**src/rtl/serial_add_pkg.sv**
```systemverilog
// Shared types and constants for the nibble-serial adder controller.
package serial_add_pkg;

    localparam int unsigned NIBBLE_W = 4;

    typedef enum logic [1:0] {
        IDLE = 2'd0,
        RUN  = 2'd1,
        DONE = 2'd2
    } state_e;

    // Width of the nibble index; never below one bit so a single-nibble build still has a counter.
    function automatic int unsigned idx_w(input int unsigned nibbles);
        return (nibbles <= 1) ? 1 : $clog2(nibbles);
    endfunction

endpackage

```
**src/rtl/four_bit_adder.sv**
```systemverilog
// Combinational 4-bit ripple adder slice with carry in/out.
module four_bit_adder (
    input  logic [3:0] a,
    input  logic [3:0] b,
    input  logic       cin,
    output logic [3:0] s,
    output logic       cout
);

    assign {cout, s} = 5'(a) + 5'(b) + 5'(cin);

endmodule

```
**src/rtl/serial_adder_ctrl.sv**
```systemverilog
// Nibble-serial WIDTH-bit add/subtract controller around one shared 4-bit adder.
module serial_adder_ctrl
    import serial_add_pkg::*;
#(
    parameter int unsigned WIDTH = 16
) (
    input  logic             clk,
    input  logic             rst_n,
    input  logic             start,
    input  logic             sub,
    input  logic [WIDTH-1:0] a,
    input  logic [WIDTH-1:0] b,
    output logic             busy,
    output logic             done,
    output logic [WIDTH-1:0] sum,
    output logic             cout,
    output logic             ovf
);

    localparam int unsigned NIBBLES = WIDTH / NIBBLE_W;
    localparam int unsigned IDX_W   = idx_w(NIBBLES);
    localparam int unsigned SEL_W   = (WIDTH <= 1) ? 1 : $clog2(WIDTH);

    state_e             state_q, state_d;
    logic [WIDTH-1:0]   opa_q, opa_d;
    logic [WIDTH-1:0]   opb_q, opb_d;
    logic [WIDTH-1:0]   work_q, work_d;
    logic               carry_q, carry_d;
    logic [IDX_W-1:0]   idx_q, idx_d;
    logic               busy_q, busy_d;
    logic               done_q, done_d;
    logic [WIDTH-1:0]   sum_q, sum_d;
    logic               cout_q, cout_d;
    logic               ovf_q, ovf_d;

    logic [SEL_W-1:0]   nib_base;
    logic [NIBBLE_W-1:0] add_a, add_b, add_s;
    logic               add_co;
    logic               last_slice;

    // Slice select: the current nibble of each latched operand feeds the shared adder.
    assign nib_base   = SEL_W'(idx_q) * SEL_W'(NIBBLE_W);
    assign add_a      = opa_q[nib_base +: NIBBLE_W];
    assign add_b      = opb_q[nib_base +: NIBBLE_W];
    assign last_slice = (idx_q == IDX_W'(NIBBLES - 1));

    four_bit_adder u_adder (
        .a    (add_a),
        .b    (add_b),
        .cin  (carry_q),
        .s    (add_s),
        .cout (add_co)
    );

    // Next-state, datapath updates and result commit.
    always_comb begin
        state_d = state_q;
        opa_d   = opa_q;
        opb_d   = opb_q;
        work_d  = work_q;
        carry_d = carry_q;
        idx_d   = idx_q;
        sum_d   = sum_q;
        cout_d  = cout_q;
        ovf_d   = ovf_q;
        busy_d  = 1'b0;
        done_d  = 1'b0;

        case (state_q)
            IDLE, DONE: begin
                state_d = IDLE;
                if (start) begin
                    // Subtraction is a + ~b + 1: invert B and seed the carry with sub.
                    opa_d   = a;
                    opb_d   = sub ? ~b : b;
                    carry_d = sub;
                    idx_d   = '0;
                    work_d  = '0;
                    state_d = RUN;
                end
            end
            RUN: begin
                work_d[nib_base +: NIBBLE_W] = add_s;
                carry_d = add_co;
                idx_d   = idx_q + IDX_W'(1);
                if (last_slice) begin
                    state_d = DONE;
                    sum_d   = work_d;
                    cout_d  = add_co;
                    ovf_d   = add_co ^ (opa_q[WIDTH-1] ^ opb_q[WIDTH-1] ^ work_d[WIDTH-1]);
                end
            end
            default: state_d = IDLE;
        endcase

        busy_d = (state_d == RUN);
        done_d = (state_d == DONE);
    end

    // State register.
    always_ff @(posedge clk or negedge rst_n) begin
        if (!rst_n) begin
            state_q <= IDLE;
        end else begin
            state_q <= state_d;
        end
    end

    // Operand, work, carry, index and registered output flops.
    always_ff @(posedge clk or negedge rst_n) begin
        if (!rst_n) begin
            opa_q   <= '0;
            opb_q   <= '0;
            work_q  <= '0;
            carry_q <= 1'b0;
            idx_q   <= '0;
            busy_q  <= 1'b0;
            done_q  <= 1'b0;
            sum_q   <= '0;
            cout_q  <= 1'b0;
            ovf_q   <= 1'b0;
        end else begin
            opa_q   <= opa_d;
            opb_q   <= opb_d;
            work_q  <= work_d;
            carry_q <= carry_d;
            idx_q   <= idx_d;
            busy_q  <= busy_d;
            done_q  <= done_d;
            sum_q   <= sum_d;
            cout_q  <= cout_d;
            ovf_q   <= ovf_d;
        end
    end

    assign busy = busy_q;
    assign done = done_q;
    assign sum  = sum_q;
    assign cout = cout_q;
    assign ovf  = ovf_q;

endmodule

```
**config.mk**
```make
export PLATFORM = ihp-sg13g2
export DESIGN_NAME = serial_adder_ctrl
export DESIGN_NICKNAME = d
export VERILOG_FILES = /design/src/rtl/serial_add_pkg.sv /design/src/rtl/four_bit_adder.sv /design/src/rtl/serial_adder_ctrl.sv
export SDC_FILE = /design/constraint.sdc
export NUM_CORES = 1
export LEC_CHECK = 0
export BUFFER_PORTS_ARGS = -buffer_cell sg13g2_buf_2
export CAP_MARGIN = 20
export CORE_MARGIN = 20
export CORE_UTILIZATION = 47
export CTS_CLUSTER_DIAMETER = 50
export DETAILED_ROUTE_END_ITERATION = 6
export GPL_TIMING_DRIVEN = 0
export PLACE_DENSITY = 0.71
export SETUP_SLACK_MARGIN = 0.4
export SLEW_MARGIN = 40
export SYNTH_ARGS = -nofsm -noshare
export SYNTH_HDL_FRONTEND = slang
export SYNTH_SLANG_ARGS = --single-unit
```
**constraint.sdc**
```tcl
create_clock -name clk -period 1.44 [get_ports clk]
set_input_delay 0.288 -clock clk [delete_from_list [all_inputs] [get_ports clk]]
set_output_delay 0.288 -clock clk [all_outputs]
set_load 0.05 [all_outputs]
```
### Word-level counts from Yosys, hierarchy flattened

Cells that the tools add are included.
Widths: inputs -> output; s select.

| operators by class | value |
|---|---|
| muxes and demuxes | 11 |
| bitwise gates (word level) | 4 |
| add/subtract/negate cells | 4 |
| shifts and indexed selects | 4 |
| equal/unequal tests | 6 |
| reductions and logical operators | 6 |

Operators with widths:

| operator | count |
|---|---|
| $mux 16 | 2 |
| $pmux 16 s2 | 1 |
| $shiftx 16x5->4 | 2 |
| $bwmux 16 | 1 |
| $not 16->16 | 1 |
| $shift 4x6->16 const A | 1 |
| $shiftx 4x6->16 | 1 |
| $pmux 2 s2 | 2 |
| $eq 2x2->1 const B | 3 |
| $neg 4->6 | 1 |
| $reduce_and 2->1 | 3 |
| $add 4x4->5 | 1 |
| $add 5x1->5 | 1 |
| $eq 2x1->1 const B | 2 |
| $mux 2 | 2 |
| $xor 1x1->1 | 3 |
| $add 2x1->2 const B | 1 |
| $logic_not 2->1 | 1 |
| $mux 1 | 2 |
| $ne 2x2->1 const B | 1 |
| $pmux 1 s2 | 1 |
| $reduce_bool 2->1 | 1 |
| $reduce_or 2->1 | 1 |

| storage, ports and cells | value |
|---|---|
| register bits after elaboration | 73 |
| output and inout bits | 20 |
| bits of input ports | 36 |
| word-level logic and storage cells | 46 |

### Depth between registers and ports, before layout

| depth | value |
|---|---|
| depth after elaboration | 7 |
| gate-level depth with buffers | 9 |
| depth with buffers taken out | 7 |

### Cells and area by module

From an unflattened synthesis, not the netlist that was laid out.

| unflattened totals | value |
|---|---|
| cell total of the unflattened synthesis | 254 |
| area, all modules | 5769.8 um^2 |

Modules (own cells, without submodules):

| module | area each (um^2) | sequential area each (um^2) | instances | cells each |
|---|---|---|---|---|
| serial_adder_ctrl | 5526.7 | 3282.2 | 1 | 233 |
| four_bit_adder | 243.1 | 0.0 | 1 | 21 |

### Worst setup path after synthesis

No wires, ideal clock.

| timing path | value |
|---|---|
| path type | register to register |
| from | reg idx_q[1] |
| to | reg ovf_q, in the netlist ovf |
| path slack | 0.120 ns |
| library setup time | 0.128 ns |
| stages on the path, launching flop included | 9 |
| period minus slack after synthesis | 1.320 ns |
| required time | 1.312 ns |
| path buffers | 1 |
| arrival time | 1.192 ns |
| cell sequence | dfrbpq_1 buf_16 mux4_1 a21oi_2 nor3_2 o21ai_1 a21oi_1 xnor2_1 o21ai_1 |

| on the way | value |
|---|---|
| cells in the longest elaborated chain, start to end | 7 |
| elaborated cells on any way between the ends | 12 |
| classes of those cells | add/sub (3); eq/ne (1); shift (4); mux (1); bitwise (2); reduce/logical (1) |

RTL lines:

| what | RTL line | RTL |
|---|---|---|
| start: declaration | serial_adder_ctrl.sv:29 | `logic [IDX_W-1:0] idx_q, idx_d;` |
| start signal: assignment | serial_adder_ctrl.sv:127 | `idx_q <= idx_d;` |
| $shiftx 16x5->4, on equally long branches | serial_adder_ctrl.sv:43, serial_adder_ctrl.sv:44 |  |
| $add 4x4->5 | four_bit_adder.sv:10 | `assign {cout, s} = 5'(a) + 5'(b) + 5'(cin);` |
| $add 5x1->5 | four_bit_adder.sv:10 |  |
| $shiftx 4x6->16 | serial_adder_ctrl.sv:83 | `work_d[nib_base +: NIBBLE_W] = add_s;` |
| $bwmux 16 | serial_adder_ctrl.sv:83 |  |
| $xor 1x1->1 (2 in a row) | serial_adder_ctrl.sv:90 | `ovf_d = add_co ^ (opa_q[WIDTH-1] ^ opb_q[WIDTH-1] ^ work_d[WIDTH-1]);` |
| end signal: assignment | serial_adder_ctrl.sv:132 | `ovf_q <= ovf_d;` |
| end: declaration | serial_adder_ctrl.sv:34 | `logic ovf_q, ovf_d;` |

Several ways; a longest one is shown, not always the timed one.
A chain may end at the register's enable or synchronous reset.

### Worst setup path in the final report

| timing path | value |
|---|---|
| from | reg idx_q[1] |
| to | reg work_q[3] |

| on the way | value |
|---|---|
| cells in the longest elaborated chain, start to end | 6 |
| elaborated cells on any way between the ends | 9 |
| classes of those cells | add/sub (3); shift (4); mux (2) |

RTL lines:

| what | RTL line | RTL |
|---|---|---|
| $shiftx 16x5->4, on equally long branches | serial_adder_ctrl.sv:43, serial_adder_ctrl.sv:44 |  |
| $add 4x4->5 | four_bit_adder.sv:10 |  |
| $add 5x1->5 | four_bit_adder.sv:10 |  |
| $shiftx 4x6->16 | serial_adder_ctrl.sv:83 |  |
| $bwmux 16 (*) | serial_adder_ctrl.sv:83 |  |
| $pmux 16 s2 (*) | serial_adder_ctrl.sv:69 | `case (state_q)` |
| end signal: assignment | serial_adder_ctrl.sv:125 | `work_q <= work_d;` |
| end: declaration | serial_adder_ctrl.sv:27 | `logic [WIDTH-1:0] work_q, work_d;` |

Mark *: on every way between the ends. The rest lies on a longest branch, timed or not.

==> results.toml <==
[status]
status = "finished, violations left"
violations = "fanout limit, setup timing"

[worst_setup_path]
cp_top_family = "buffers and inverters"
crit_path_max_incr_delay_ps = 280
reg2reg_to = "work_q[3]"
crit_buf_inv = 5
worst-path-max-fanout = 5
endpoint = "work_q[3]"
cp_common_cell = "buf_16"
crit_cells = 11
reg2reg_setup_slack_ps = -70
crit_chain = "buf_16 > buf_16 > buf_16 > mux4_1 > buf_2 > or2_1 > o21ai_1 > buf_2 > xnor2_1 > nand2_2 > o21ai_1"
rr_startpoint = "idx_q[1]"
startpoint = "idx_q[1]"
path_class = "reg2reg"
start_kind = "flip-flop"
crit_arrival_ps = 1700
end_kind = "flip-flop"
slowest_stage = "mux4_1"
rr_worst_depth = 11
critPathRequiredTime_ps = 1640

[sta]
setup_viol = 10
timing.final.crit_period_ps = 1506
drv_fanout = 1
min_period_over_period_pct = 104.6
rsz0062_at_grt = "true"
max_freq_mhz = 664.1
finalSetupTns_ps = -360.7
worst_slack_ps = -65.78
worst_pin_slew_ps = 271.1
relSlewSlack_pct = 89.19
maxSlewViolCount = 0
finalHoldViolCount = 0
fin_skew_ps = 3.346

[global_route]
grt.overflow.total = 0
grt_pass1_wl_um = 15830
grt_pass1_vias = 2374
grt_usage_pct = 6.635
antenna_found_initial = 0
grt_max_degree = 17

[route]
vias = 2231
drc = 0
drt_iter0_drc = 112
routed_wl_um = 10480
vias_per_cell = 5.825
drtPass1Iterations = 4
avgRoutedWirePerCell_um = 27.37
drtAntennaViolNets = 0

[placement]
placed_area_mm2 = 0.006314
gp_congestion = 0.5248
place.port_buffers = 54
dp_hpwl_um = 7691

[final_layout]
antennaDiodeCount = 0
multi_input_area_mm2 = 0.002199
layout.nets = 408
ff_latch_area_mm2 = 0.003286
layout-drive-gt1-share_pct = 31.07
layout_commonest_cell = "buf_2"
syn_to_final_growth_pct = 26.99
final_area_mm2 = 0.007161
mostFrequentLayoutCells = "68 x buf_2, 65 x dfrbpq_1, 35 x o21ai_1, 34 x nand2_1, 32 x buf_1"
num-fill-cells = 565

[yosys]
synth-main-ff-cell = "dfrbpq_1"
synth-seq-cells = 67
post_synth_instance_area_mm2 = 0.005639
syn_nets = 290
synth.distinct_cells = 25
ys_seq_area_share_pct = 58.21
syn_area_per_cell_um2 = 22.20
syn_inst = 254
ys_warn_count = 1

[floorplanning]
initial_utilization_pct = 48.90
dieArea_mm2 = 0.02236
tapCellCount = 0
die_x_um = 149.5
rows = 28
fp.coreArea_mm2 = 0.01153
io_pins = 56
die_h_um = 149.5

[clocking]
worst_skew_pair.late_latency_ps = 330
hold_buffers = 0
root_buffer = "buf_4"
cts.htree.levels = 4
clkTransAtPathRegs_ps = 30
numCtsBuffers = 17
clockBufferDepth = 2
clock-sinks = 67
cts_tree = "built"

[job]
drv_cap = 0

[pwr]
powerDensity_mw_per_mm2 = 1301
vdd_drop_max_uv = 17060
cellLeakagePower_nw = 331.6

[min_path]
worstHoldStart = "a[9]"
min_path_type = "in2reg"
-- worst min path at each step --
| stage | depth (start not counted) | slack [ps] | to |
|---|---|---|---|
| after floorplan | 2 | 260 | opb_q[10] |
| after global placement | 2 | 270 | opb_q[13] |
| after detailed placement | 2 | 280 | work_q[6] |
| after CTS | 2 | 130 | opa_q[0] |
| after global routing | 2 | 120 | opa_q[4] |
| final | 2 | 150 | opa_q[9] |
-- area by class of cell --
type                    instances  area share, %
clock buffers                  17          5.473
flip-flops and latches         67          45.88
clock inverters                13         0.9881
repair buffers                 99          13.61
inverters                       1        0.07601
plain buffers                  15          3.268
multi-input cells             171          30.71
-- cell usage after synthesis (2+ instances only) --
master	number	share of area [%]
dfrbpq_1	67	58
nand2_1	40	5.1
o21ai_1	35	5.6
mux2_1	28	9.0
xnor2_1	26	6.7
buf_1	10	1.3
mux4_1	8	5.4
a21o_1	6	1.4
nand2b_1	6	0.97
nor2_1	6	0.77
a21oi_1	2	0.32
buf_16	2	1.6
buf_2	2	0.32
nand2_2	2	0.39
nor2_2	2	0.39
nor2b_1	2	0.32
or2_1	2	0.32
-- metal layers --
layer   global-route usage [%]  up-vias  part of all wire, %  wire (um)
Metal2                   16.76     1005                   54       5710
Metal1                       -     1186                    -          -
Metal3                   10.51       40                   44       4605
Metal5                       0        -                    0          0
Metal4                       0        0                  1.6        165
-- metrics by stage --
step           setup slack (ps)  utilization [%]  power [W]  std cells  hold WS, ps
2_1_floorplan             156.2                -   0.006477        254        262.0
3_3_place_gp             -6.538            53.37   0.007165        308        271.9
3_5_place_dp             -360.7            54.75   0.007321        330        277.2
4_1_cts                  -39.03            61.55   0.009154        380        131.4
5_1_grt                  -127.4            62.10   0.009772        383        120.3
6_report                 -65.78            62.10   0.009318        383        147.8
-- worst register-to-register path: stages, from the launching register on --
cell and delay [ps]:
dfrbpq_2 200, buf_16 80, buf_16 60, buf_16 70
mux4_1 280, buf_2 110, or2_1 110, o21ai_1 40
buf_2 110, xnor2_1 100, nand2_2 110, o21ai_1 110
-- logic make-up (layout without fill, tap and decap cells) --
kind of cell | Yosys count | in the layout | share of synthesized area [%]
simple gates | 62 | 62 | 8.752
mux | 37 | 37 | 14.77
buf+inv | 16 | 145 | 3.571
compound gates | 45 | 45 | 7.754
flops | 67 | 67 | 58.21
xor+xnor | 27 | 27 | 6.950
-- report_power, final --
| group | switching [W] | internal [W] | total (W) |
|---|---|---|---|
| sequential | 0.000287 | 0.00370 | 0.00399 |
| combinational | 0.00202 | 0.00191 | 0.00394 |
| clock | 0.000530 | 0.000862 | 0.00139 |
| total | 0.00284 | 0.00648 | 0.00932 |
-- state kept, by name, summed over array words and instances (netlist names) --
register	flops
cout	1
carry_q	1
state_q	1
idx_q	2
done	1
work_q	12
ovf	1
sum	16
opa_q	16
opb_q	16
-- repair_timing --
item                                    CTS  global route
pin swaps                                18             9
endpoints found under the setup margin   42            52
resized for setup                        26            13
setup buffers                            20             3
Note: power is estimated with default switching activity, not from simulation.
